$ cat src/rtl/mac_stream_pkg.sv
// Shared types and constant helpers for the multi-lane multiply-accumulate engine.
// Widths up to MAX_ACC_WIDTH bits are supported by the clamp-value helpers.
package mac_stream_pkg;

    typedef enum logic [1:0] {
        IDLE  = 2'd0,
        ACCUM = 2'd1,
        DRAIN = 2'd2,
        HOLD  = 2'd3
    } state_e;

    localparam int MAX_ACC_WIDTH = 64;

    // Width needed to hold the sum of all lane products without loss.
    function automatic int sum_width(input int dw, input int lanes);
        return 2 * dw + $clog2(lanes);
    endfunction

    function automatic logic [MAX_ACC_WIDTH-1:0] acc_max(input int acc_w, input bit is_signed);
        logic [MAX_ACC_WIDTH-1:0] one;
        one = MAX_ACC_WIDTH'(1);
        if (is_signed) begin
            return (one << (acc_w - 1)) - one;
        end
        return (one << acc_w) - one;
    endfunction

    // Signed minimum is returned sign-extended; callers slice the low acc_w bits.
    function automatic logic [MAX_ACC_WIDTH-1:0] acc_min(input int acc_w, input bit is_signed);
        logic [MAX_ACC_WIDTH-1:0] one;
        one = MAX_ACC_WIDTH'(1);
        if (is_signed) begin
            return ~((one << (acc_w - 1)) - one);
        end
        return '0;
    endfunction

endpackage

$ cat src/rtl/mac_stream_lane.sv
// One lane of the engine: a registered DATA_WIDTH x DATA_WIDTH multiply.
// Operands are extended to the product width first, so one multiplier serves both signed modes.
module mac_stream_lane
    import mac_stream_pkg::*;
#(
    parameter int DATA_WIDTH = 8,
    parameter int SIGNED     = 0
) (
    input  logic                      clk,
    input  logic                      rst_n,
    input  logic                      en_i,
    input  logic [DATA_WIDTH-1:0]     a_i,
    input  logic [DATA_WIDTH-1:0]     b_i,
    output logic [2*DATA_WIDTH-1:0]   prod_o
);

    localparam int PW = 2 * DATA_WIDTH;

    logic [PW-1:0] a_ext;
    logic [PW-1:0] b_ext;
    logic [PW-1:0] prod_d;
    logic [PW-1:0] prod_q;

    always_comb begin
        a_ext = '0;
        b_ext = '0;
        if (SIGNED != 0) begin
            a_ext = PW'($signed(a_i));
            b_ext = PW'($signed(b_i));
        end else begin
            a_ext = PW'(a_i);
            b_ext = PW'(b_i);
        end
        // Low PW bits of the product are identical for signed and unsigned once extended.
        prod_d = a_ext * b_ext;
    end

    always_ff @(posedge clk or negedge rst_n) begin
        if (!rst_n) begin
            prod_q <= '0;
        end else if (en_i) begin
            prod_q <= prod_d;
        end
    end

    assign prod_o = prod_q;

endmodule

$ cat src/rtl/mac_stream.sv
// Pipelined multi-lane dot-product engine: multiply (S1), lane sum (S2), saturating accumulate (S3),
// sequenced by an IDLE/ACCUM/DRAIN/HOLD controller with valid/ready input and result ports.
module mac_stream
    import mac_stream_pkg::*;
#(
    parameter int DATA_WIDTH = 8,
    parameter int LANES      = 4,
    parameter int ACC_WIDTH  = 24,
    parameter int LEN_WIDTH  = 8,
    parameter int SIGNED     = 0
) (
    input  logic                        clk,
    input  logic                        rst_n,
    input  logic                        start,
    input  logic [LEN_WIDTH-1:0]        cfg_len,
    input  logic                        clr,
    output logic                        busy,
    input  logic                        in_valid,
    output logic                        in_ready,
    input  logic [LANES*DATA_WIDTH-1:0] a_in,
    input  logic [LANES*DATA_WIDTH-1:0] b_in,
    output logic                        out_valid,
    input  logic                        out_ready,
    output logic [ACC_WIDTH-1:0]        out_data,
    output logic                        out_ovf
);

    localparam int PW        = 2 * DATA_WIDTH;
    localparam int SW        = sum_width(DATA_WIDTH, LANES);
    localparam int EW        = ((SW > ACC_WIDTH) ? SW : ACC_WIDTH) + 1;
    localparam bit IS_SIGNED = (SIGNED != 0);

    localparam logic [MAX_ACC_WIDTH-1:0] ACC_MAX_FULL = acc_max(ACC_WIDTH, IS_SIGNED);
    localparam logic [MAX_ACC_WIDTH-1:0] ACC_MIN_FULL = acc_min(ACC_WIDTH, IS_SIGNED);
    localparam logic [ACC_WIDTH-1:0]     ACC_MAX      = ACC_MAX_FULL[ACC_WIDTH-1:0];
    localparam logic [ACC_WIDTH-1:0]     ACC_MIN      = ACC_MIN_FULL[ACC_WIDTH-1:0];

    state_e                 state_q;
    logic [LEN_WIDTH-1:0]   cnt_q;
    logic                   busy_q;
    logic                   in_ready_q;
    logic                   out_valid_q;

    logic                   s1_valid_q;
    logic                   s2_valid_q;
    logic [SW-1:0]          sum_q;
    logic [SW-1:0]          sum_d;
    logic [ACC_WIDTH-1:0]   acc_q;
    logic [ACC_WIDTH-1:0]   acc_d;
    logic                   ovf_q;
    logic                   sat_d;

    logic                   accept;
    logic                   job_start;

    logic [PW-1:0]          prod     [LANES];
    logic [SW-1:0]          prod_ext [LANES];

    logic [EW-1:0]          acc_ext;
    logic [EW-1:0]          sum_ext;
    logic [EW-1:0]          max_ext;
    logic [EW-1:0]          min_ext;
    logic [EW-1:0]          total;
    logic                   over;
    logic                   under;

    // A beat offered while clr is high must not enter the pipeline.
    assign accept    = in_valid && in_ready_q && !clr;
    assign job_start = (state_q == IDLE) && start && (cfg_len != '0);

    // S1: one registered multiplier per lane, each product widened to the lane-sum width.
    generate
        for (genvar gi = 0; gi < LANES; gi++) begin : g_lane
            mac_stream_lane #(
                .DATA_WIDTH (DATA_WIDTH),
                .SIGNED     (SIGNED)
            ) u_lane (
                .clk    (clk),
                .rst_n  (rst_n),
                .en_i   (accept),
                .a_i    (a_in[gi*DATA_WIDTH +: DATA_WIDTH]),
                .b_i    (b_in[gi*DATA_WIDTH +: DATA_WIDTH]),
                .prod_o (prod[gi])
            );

            if (IS_SIGNED) begin : g_sext
                assign prod_ext[gi] = SW'($signed(prod[gi]));
            end else begin : g_zext
                assign prod_ext[gi] = SW'(prod[gi]);
            end
        end
    endgenerate

    always_comb begin
        sum_d = '0;
        for (int i = 0; i < LANES; i++) begin
            sum_d = sum_d + prod_ext[i];
        end
    end

    // S3 adds in a width that cannot wrap, then clamps to the accumulator range.
    always_comb begin
        acc_ext = '0;
        sum_ext = '0;
        max_ext = '0;
        min_ext = '0;
        over    = 1'b0;
        under   = 1'b0;
        if (IS_SIGNED) begin
            acc_ext = EW'($signed(acc_q));
            sum_ext = EW'($signed(sum_q));
            max_ext = EW'($signed(ACC_MAX));
            min_ext = EW'($signed(ACC_MIN));
        end else begin
            acc_ext = EW'(acc_q);
            sum_ext = EW'(sum_q);
            max_ext = EW'(ACC_MAX);
            min_ext = EW'(ACC_MIN);
        end
        total = acc_ext + sum_ext;
        if (IS_SIGNED) begin
            over  = $signed(total) > $signed(max_ext);
            under = $signed(total) < $signed(min_ext);
        end else begin
            over  = total > max_ext;
        end
        sat_d = over || under;
        if (over) begin
            acc_d = ACC_MAX;
        end else if (under) begin
            acc_d = ACC_MIN;
        end else begin
            acc_d = total[ACC_WIDTH-1:0];
        end
    end

    always_ff @(posedge clk or negedge rst_n) begin
        if (!rst_n) begin
            state_q     <= IDLE;
            cnt_q       <= '0;
            busy_q      <= 1'b0;
            in_ready_q  <= 1'b0;
            out_valid_q <= 1'b0;
        end else if (clr) begin
            state_q     <= IDLE;
            cnt_q       <= '0;
            busy_q      <= 1'b0;
            in_ready_q  <= 1'b0;
            out_valid_q <= 1'b0;
        end else begin
            case (state_q)
                IDLE: begin
                    if (job_start) begin
                        state_q    <= ACCUM;
                        cnt_q      <= cfg_len;
                        busy_q     <= 1'b1;
                        in_ready_q <= 1'b1;
                    end
                end
                ACCUM: begin
                    if (accept) begin
                        cnt_q <= cnt_q - LEN_WIDTH'(1);
                        if (cnt_q == LEN_WIDTH'(1)) begin
                            state_q    <= DRAIN;
                            in_ready_q <= 1'b0;
                        end
                    end
                end
                DRAIN: begin
                    // Once S1 and S2 are empty the accumulator already holds the final beat.
                    if (!s1_valid_q && !s2_valid_q) begin
                        state_q     <= HOLD;
                        out_valid_q <= 1'b1;
                    end
                end
                HOLD: begin
                    if (out_ready) begin
                        state_q     <= IDLE;
                        busy_q      <= 1'b0;
                        out_valid_q <= 1'b0;
                    end
                end
                default: begin
                    state_q <= IDLE;
                end
            endcase
        end
    end

    always_ff @(posedge clk or negedge rst_n) begin
        if (!rst_n) begin
            s1_valid_q <= 1'b0;
            s2_valid_q <= 1'b0;
            sum_q      <= '0;
            acc_q      <= '0;
            ovf_q      <= 1'b0;
        end else if (clr) begin
            s1_valid_q <= 1'b0;
            s2_valid_q <= 1'b0;
            acc_q      <= '0;
            ovf_q      <= 1'b0;
        end else begin
            s1_valid_q <= accept;
            s2_valid_q <= s1_valid_q;
            if (s1_valid_q) begin
                sum_q <= sum_d;
            end
            if (job_start) begin
                acc_q <= '0;
                ovf_q <= 1'b0;
            end else if (s2_valid_q) begin
                acc_q <= acc_d;
                if (sat_d) begin
                    ovf_q <= 1'b1;
                end
            end
        end
    end

    assign busy      = busy_q;
    assign in_ready  = in_ready_q;
    assign out_valid = out_valid_q;
    assign out_data  = acc_q;
    assign out_ovf   = ovf_q;

endmodule
$ cat config.mk
export PLATFORM = asap7
export DESIGN_NAME = mac_stream
export DESIGN_NICKNAME = d
export VERILOG_FILES = /design/src/rtl/mac_stream_pkg.sv /design/src/rtl/mac_stream_lane.sv /design/src/rtl/mac_stream.sv
export SDC_FILE = /design/constraint.sdc
export NUM_CORES = 1
export LEC_CHECK = 0
export BUFFER_PORTS_ARGS = -buffer_cell BUFx2_ASAP7_75t_R
export CORE_UTILIZATION = 48
export CORNER = TC
export DETAILED_ROUTE_END_ITERATION = 16
export PLACE_DENSITY = 0.67
export SYNTH_ARGS = -nofsm -noshare
export SYNTH_HDL_FRONTEND = slang
export SYNTH_SLANG_ARGS = --single-unit
export TNS_END_PERCENT = 5
$ cat constraint.sdc
# times in ps, capacitances in fF
create_clock -name clk -period 2300 [get_ports clk]
set_clock_uncertainty 20 [all_clocks]
set_input_delay 460 -clock clk [delete_from_list [all_inputs] [get_ports clk]]
set_output_delay 460 -clock clk [all_outputs]
set_load 1 [all_outputs]
==> flow_summary.json, run 1 <==
{
  "synth_xor_xnor_area_share_pct": 14.96,
  "synth-seq-cells": 122,
  "drcViolationCount": 0,
  "instances_no_fill": 2293,
  "run_status": "finished, final reports clean",
  "drt_wl_total_mm": 4.250,
  "cap_violations": 0,
  "critPathKind": "in -> reg",
  "grt.total_usage_pct": 9.046,
  "final_cell_mix": "INVx1, AND2x2, FAx1",
  "synthesis.instances": 1956,
  "min_path_type": "reg -> reg",
  "drt_pass1_iterations": 3,
  "avgViaCountPerCell": 6.990,
  "setup_violations": 0,
  "switching_share_pct": 42.55,
  "coreArea_um2": 493.8,
  "rsz0062_at_grt": "no",
  "synth_compound_area_share_pct": 16.20,
  "cts_setup_buffers": 0,
  "finish.utilization_pct": 52.40,
  "synth_top_area_share_pct": 19.24,
  "final_layout_size_suffix_gt1_share_pct": 43.21,
  "fmax_ghz": 0.9339,
  "ys_top_cells_by_area": "DFFASRHQNx1, FAx1, XNOR2x2",
  "internal_power_w": 0.0005184,
  "post_drt_wl_per_cell_um": 1.853,
  "async_flop_share_pct": 100.0,
  "relSlewSlack_pct": 23.09,
  "clkPwrFrac_pct": 9.9,
  "clkSlewWorstSetupHoldPaths_ps": 13,
  "avgSynthCellArea_um2": 0.1229,
  "yosysWarnings": 1,
  "cp.required_ps": 2334,
  "diodes": 0,
  "pwr-share-comb_pct": 77.5,
  "cts-resized-gates": 0,
  "hold_slack_ps": 37.35,
  "yosysTopAreaCell": "DFFASRHQNx1",
  "yosys.area_share.simple_pct": 22.15,
  "port_buffers": 105,
  "grt_pass1_wl_mm": 7.220,
  "synthAdderAreaFrac_pct": 18.49,
  "ys_seq_area_share_pct": 19.24,
  "dp.cells": 2261,
  "cts_buffers": 17,
  "final_common_cell": "INVx1",
  "clk_latency_ps": 80,
  "syn_area_um2": 240.3,
  "tightest_slew_ps": 246.1,
  "grt_start_max_net_pins": 70,
  "first_iter_violations": 374,
  "ff2ff_setup_slack_ps": 1657,
  "synth-main-ff-cell": "DFFASRHQNx1",
  "clock-sinks": 122,
  "total_power_w": 0.0009027,
  "dpl.hpwl_mm": 3.477,
  "cts_hold_buf": 0,
  "vdd_ir_drop_max_mv": 1.953,
  "synth.distinct_cells": 47,
  "postRouteAntennaNets": 0,
  "initial_utilization_pct": 48.67,
  "tritoncts": "built",
  "finalWeightedCongestion": 0.5762,
  "power_density_mw_per_mm2": 3489,
  "grt_pass1_vias": 15423,
  "die_area_um2": 594.1,
  "crit_fanout": 10,
  "gr-total-overflow": 0,
  "min_period_over_period_pct": 46.56,
  "fin_nets": 2368,
  "cts-root-buf": "BUFx8",
  "pwr-share-seq_pct": 12.7,
  "fp.dieW_um": 24.38,
  "synth_comb_area_leader": "simple AND/OR/NAND/NOR gates",
  "vias": 16029,
  "syn2layout_area_growth_pct": 7.656,
  "p_leak_nw": 189.9,
  "tns_ps": 0,
  "ctsLongestPathBuffers": 2,
  "slew_violations": 0,
  "row_count": 82,
  "cp-end-kind": "register",
  "min_period_ps": 1071,
  "cts_max_level": 4,
  "die_y_um": 24.38,
  "worst_ep_arrival_time_ps": 1104,
  "ios": 106,
  "switchingPower_w": 0.0003841,
  "hold_viol": 0,
  "cp-start-kind": "input port"
}
worst paths after layout:
check / startpoint / to / cells past startpoint
max: b_in[30] / g_lane[3].u_lane.prod_o[15] / 17
min: g_lane[1].u_lane.prod_o[3] / g_lane[1].u_lane.prod_o[3] / 1
max reg2reg: g_lane[1].u_lane.prod_o[2] / sum_q[15] / 14
min reg2reg: g_lane[1].u_lane.prod_o[3] / g_lane[1].u_lane.prod_o[3] / 1
max in group asynchronous: rst_n / g_lane[0].u_lane.prod_o[0] / 2
min in group asynchronous: rst_n / cnt_q[0] / 1
registers in the layout, indices dropped and copies added (netlist names):
register and cells:
in_ready 1, busy 1, out_ovf 1, out_valid 1, sum_q 18, s1_valid_q 1
s2_valid_q 1, state_q 2, cnt_q 8, out_data 24, g_lane.u_lane.prod_o 64
metal layers:
layer | wire length (µm) | GRT usage (%)
M7 | 0 | 0
M6 | 0 | 0
M5 | 70 | 1.343
M4 | 243 | 1.583
M3 | 2262 | 19.71
M2 | 1673 | 21.15
Yosys cell counts (all sizes together), types with 4 or more instances:
library cell    n
NOR2           53
OR4             8
OR3            38
AND3           54
FA            174
BUF            88
AO21           99
AOI211          5
AO22           12
DFFASRHQN     122
OA222           5
OA22            8
MAJ            68
XNOR2         162
OR2            49
INV           340
AND2          288
AO221          23
AOI21          25
OA21           91
AOI22           4
AO32           14
NAND2          84
OAI22          13
OA211          14
AND4           19
OAI21          18
XOR2           62
per-stage QoR:
| stage | setup slack (ps) | instance area, µm² |
|---|---|---|
| floorplan | 1197 | 245.6 |
| global placement | 1169 | 251.8 |
| detailed placement | 1152 | 251.8 |
| CTS | 1231 | 258.7 |
| global route | 1199 | 258.7 |
| finish | 1229 | 258.7 |
power by group through the flow:
stage               clock network (W)  registers (W)  logic (W)
finish                      0.0000893       0.000114   0.000699
global route                0.0000924       0.000116   0.000732
CTS                         0.0000901       0.000114   0.000700
detailed placement                  0       0.000115   0.000699
global placement                    0       0.000115   0.000693
floorplan                           0       0.000107   0.000651
worst max-delay path, stage by stage:
cell and delay [ps]:
BUFx2 28, AND2x2 30, FAx1 40, INVx1 20
FAx1 44, INVx1 21, FAx1 73, INVx1 18
FAx1 125, OA221x2 69, OA22x2 34, OA21x2 27
OA21x2 25, OAI22x1 19, MAJx2 27, AO21x1 19
OA21x2 21
final cells by class:
class                      count  area [µm²]
timing repair buffer         108       7.932
tie                          122       5.336
inverter                     340       14.90
sequential                   122       46.25
fill                        2642       235.0
tap                          164       4.782
multi-input combinational   1405       172.6
clock buffer                  20       5.861
clock inverter                12       1.094
logic make-up after synthesis:
logic type               Yosys count
buffers and inverters            428
flip-flops                       122
other                              1
XOR/XNOR                         224
adder cells (fa/ha/maj)          242
AND/OR/NAND/NOR                  599
AO/OA/AOI/OAI                    340
(Power assumes the default switching activity.)
==> run 2, diff against run 1 <==
--- a/config.mk
+++ b/config.mk
@@ -9,7 +9,7 @@
 export CORE_UTILIZATION = 48
 export CORNER = TC
 export DETAILED_ROUTE_END_ITERATION = 16
-export PLACE_DENSITY = 0.67
+export PLACE_DENSITY = 0.7
 export SYNTH_ARGS = -nofsm -noshare
 export SYNTH_HDL_FRONTEND = slang
 export SYNTH_SLANG_ARGS = --single-unit
==> constraint.sdc (replaced) <==
# times in ps, capacitances in fF
create_clock -name clk -period 870 [get_ports clk]
set_clock_uncertainty 20 [all_clocks]
set_input_delay 174 -clock clk [delete_from_list [all_inputs] [get_ports clk]]
set_output_delay 174 -clock clk [all_outputs]
set_load 1 [all_outputs]
==> run 2 against run 1 <==
Net effect:
- sequential power rose to 2.6 times the previous value
- sequential share of layout area fell by 0.058 points
- clock-buffer cell count rose by 1
- hold slack got worse by 0.92 ps
- wire length fell by 0.21%
- clock power rose to 2.7 times the previous value
- combinational power rose to 2.6 times the previous value
- sequential cell count did not move
- register-to-register slack got worse by 1400 ps
- final area rose by 0.33%
==> flow_summary.json, run 2 (same netlist as run 1, synthesis figures left out) <==
{
  "m4_length_um": 243,
  "crit-reg2reg-capture": "sum_q[15]",
  "cp-start-kind": "input port",
  "diodes": 0,
  "path_common_cell": "FAx1",
  "die_y_um": 24.38,
  "grt_pass1_wl_mm": 7.266,
  "cp-end-kind": "register",
  "holdPathEnd": "g_lane[1].u_lane.prod_o[3]",
  "post_drt_wl_per_cell_um": 1.844,
  "min_period_ps": 777.8,
  "dpl.hpwl_mm": 3.486,
  "drt_pass1_iterations": 4,
  "avgViaCountPerCell": 6.936,
  "ctsLongestPathBuffers": 2,
  "power_density_mw_per_mm2": 9218,
  "crit_slowest_cell": "FAx1",
  "tightest_slew_ps": 264.6,
  "ios": 106,
  "fin_nets": 2375,
  "run_status": "finished, final reports clean",
  "coreArea_um2": 493.8,
  "rsz0062_at_grt": "no",
  "gr-total-overflow": 0,
  "final_common_cell": "INVx1",
  "relSlewSlack_pct": 17.32,
  "final_layout_size_suffix_gt1_share_pct": 43.40,
  "port_buffers": 105,
  "min_from": "g_lane[1].u_lane.prod_o[3]",
  "tritoncts": "built",
  "clock-sinks": 122,
  "slew_violations": 0,
  "grt.total_usage_pct": 9.077,
  "largest_reg_flops": 64,
  "cts-root-buf": "BUFx8",
  "fin_area_um2": 259.6,
  "reg2regPathDepth": 14,
  "fill_cells": 2589,
  "hold_viol": 0,
  "wl_m3_mm": 2.294,
  "min_path_type": "reg -> reg",
  "slowest_delay_ps": 122,
  "grt_pass1_vias": 15638,
  "clk_latency_ps": 78,
  "drcViolationCount": 0,
  "final_cell_mix": "INVx1, AND2x2, FAx1",
  "finalWeightedCongestion": 0.5590,
  "clkSlewWorstSetupHoldPaths_ps": 12,
  "cp.required_ps": 903,
  "p_leak_nw": 191.1,
  "drt_wl_total_mm": 4.241,
  "cp_cell_sequence": "BUFx2 -> AND2x2 -> FAx1 -> INVx1 -> FAx1 -> INVx1 -> FAx1 -> INVx1 -> FAx1 -> OA221x2 -> OA22x2 -> OA21x2 -> OA21x2 -> OAI22x1 -> MAJx2 -> AO21x1 -> OA21x2",
  "r2r-start": "g_lane[1].u_lane.prod_o[2]",
  "die_area_um2": 594.1,
  "crit_fanout": 10,
  "first_iter_violations": 426,
  "row_count": 82,
  "setup_violations": 0,
  "cts_buffers": 17,
  "grt_start_max_net_pins": 111,
  "critPathKind": "in -> reg",
  "fmax_ghz": 1.286,
  "holdPathStages": 1,
  "fp.dieW_um": 24.38,
  "dpl_cell_area_um2": 252.4,
  "syn2layout_area_growth_pct": 8.008,
  "postRouteAntennaNets": 0,
  "min_period_over_period_pct": 89.40,
  "vias": 15953,
  "ff2ff_setup_slack_ps": 228,
  "cts_setup_buffers": 0,
  "cts-resized-gates": 0,
  "wl_m2_mm": 1.626,
  "cts_hold_buf": 0,
  "cts_max_level": 4,
  "vdd_ir_drop_max_mv": 5.675,
  "initial_utilization_pct": 48.67,
  "worst_ep_arrival_time_ps": 811,
  "tns_ps": 0,
  "cap_violations": 0
}
[run 2: changes by cell type in the layout (fill, tap and decap cells not counted)]
cell	change
INVx3	-1
BUFx3	+6
BUFx6f	+1
BUFx10	+3
INVx6	-1
INVx5	+1
BUFx8	-2
[run 2: worst max-delay path by stage]
stage / startpoint / end / slack [ps] / depth (start not counted)
finish: b_in[30] / g_lane[3].u_lane.prod_o[15] / 92 / 17
floorplan: a_in[17] / g_lane[2].u_lane.prod_o[15] / 53 / 21
CTS: b_in[30] / g_lane[3].u_lane.prod_o[15] / 93 / 17
global route: b_in[30] / g_lane[3].u_lane.prod_o[15] / 63 / 17
global placement: b_in[19] / g_lane[2].u_lane.prod_o[15] / 28 / 21
detailed placement: b_in[30] / g_lane[3].u_lane.prod_o[15] / 15 / 17
[run 2: metal layers]
layer	vias up	part of all wire (%)	track usage (%)
M1	6040	-	-
M2	9258	38	21.06
M3	585	54	19.77
M4	70	5.7	1.576
M5	0	1.8	1.556
M6	0	0	0
M7	-	0	0
[run 2: metrics by stage]
step                util, %  total power (W)  hold slack (ps)  cells  worst slack (ps)
finish                52.57         0.002393            36.43   2300             92.18
global route          52.57         0.002495            38.66   2300             63.46
CTS                   52.57         0.002398            36.82   2300             92.55
detailed placement    51.13         0.002153            37.11   2268             15.38
global placement      51.13         0.002134            36.88   2268             27.91
floorplan                 -         0.002004            34.75   2077             53.24
[run 2: cell type report]
cell class              count  area [µm²]  share of cell area, %
clock inverters            11       1.006                 0.3876
repair buffers            115       8.602                  3.314
multi-input cells        1405       172.6                  66.48
inverters                 340       14.90                  5.741
tie cells                 122       5.336                  2.056
clock buffers              21       6.124                  2.359
flip-flops and latches    122       46.25                  17.82
well taps                 164       4.782                  1.842
[run 2: worst max-delay path, delay by kind of cell]
family          cells  cell delay [ps]
buf+inv             4               87
simple gates        1               31
fa+ha+maj           5              305
compound gates      7              211
[run 2: where the power goes]
group	switching, W	internal [W]
Combinational	0.000866	0.000983
Clock	0.0000871	0.000155
Sequential	0.0000619	0.000240
Total	0.00101	0.00138
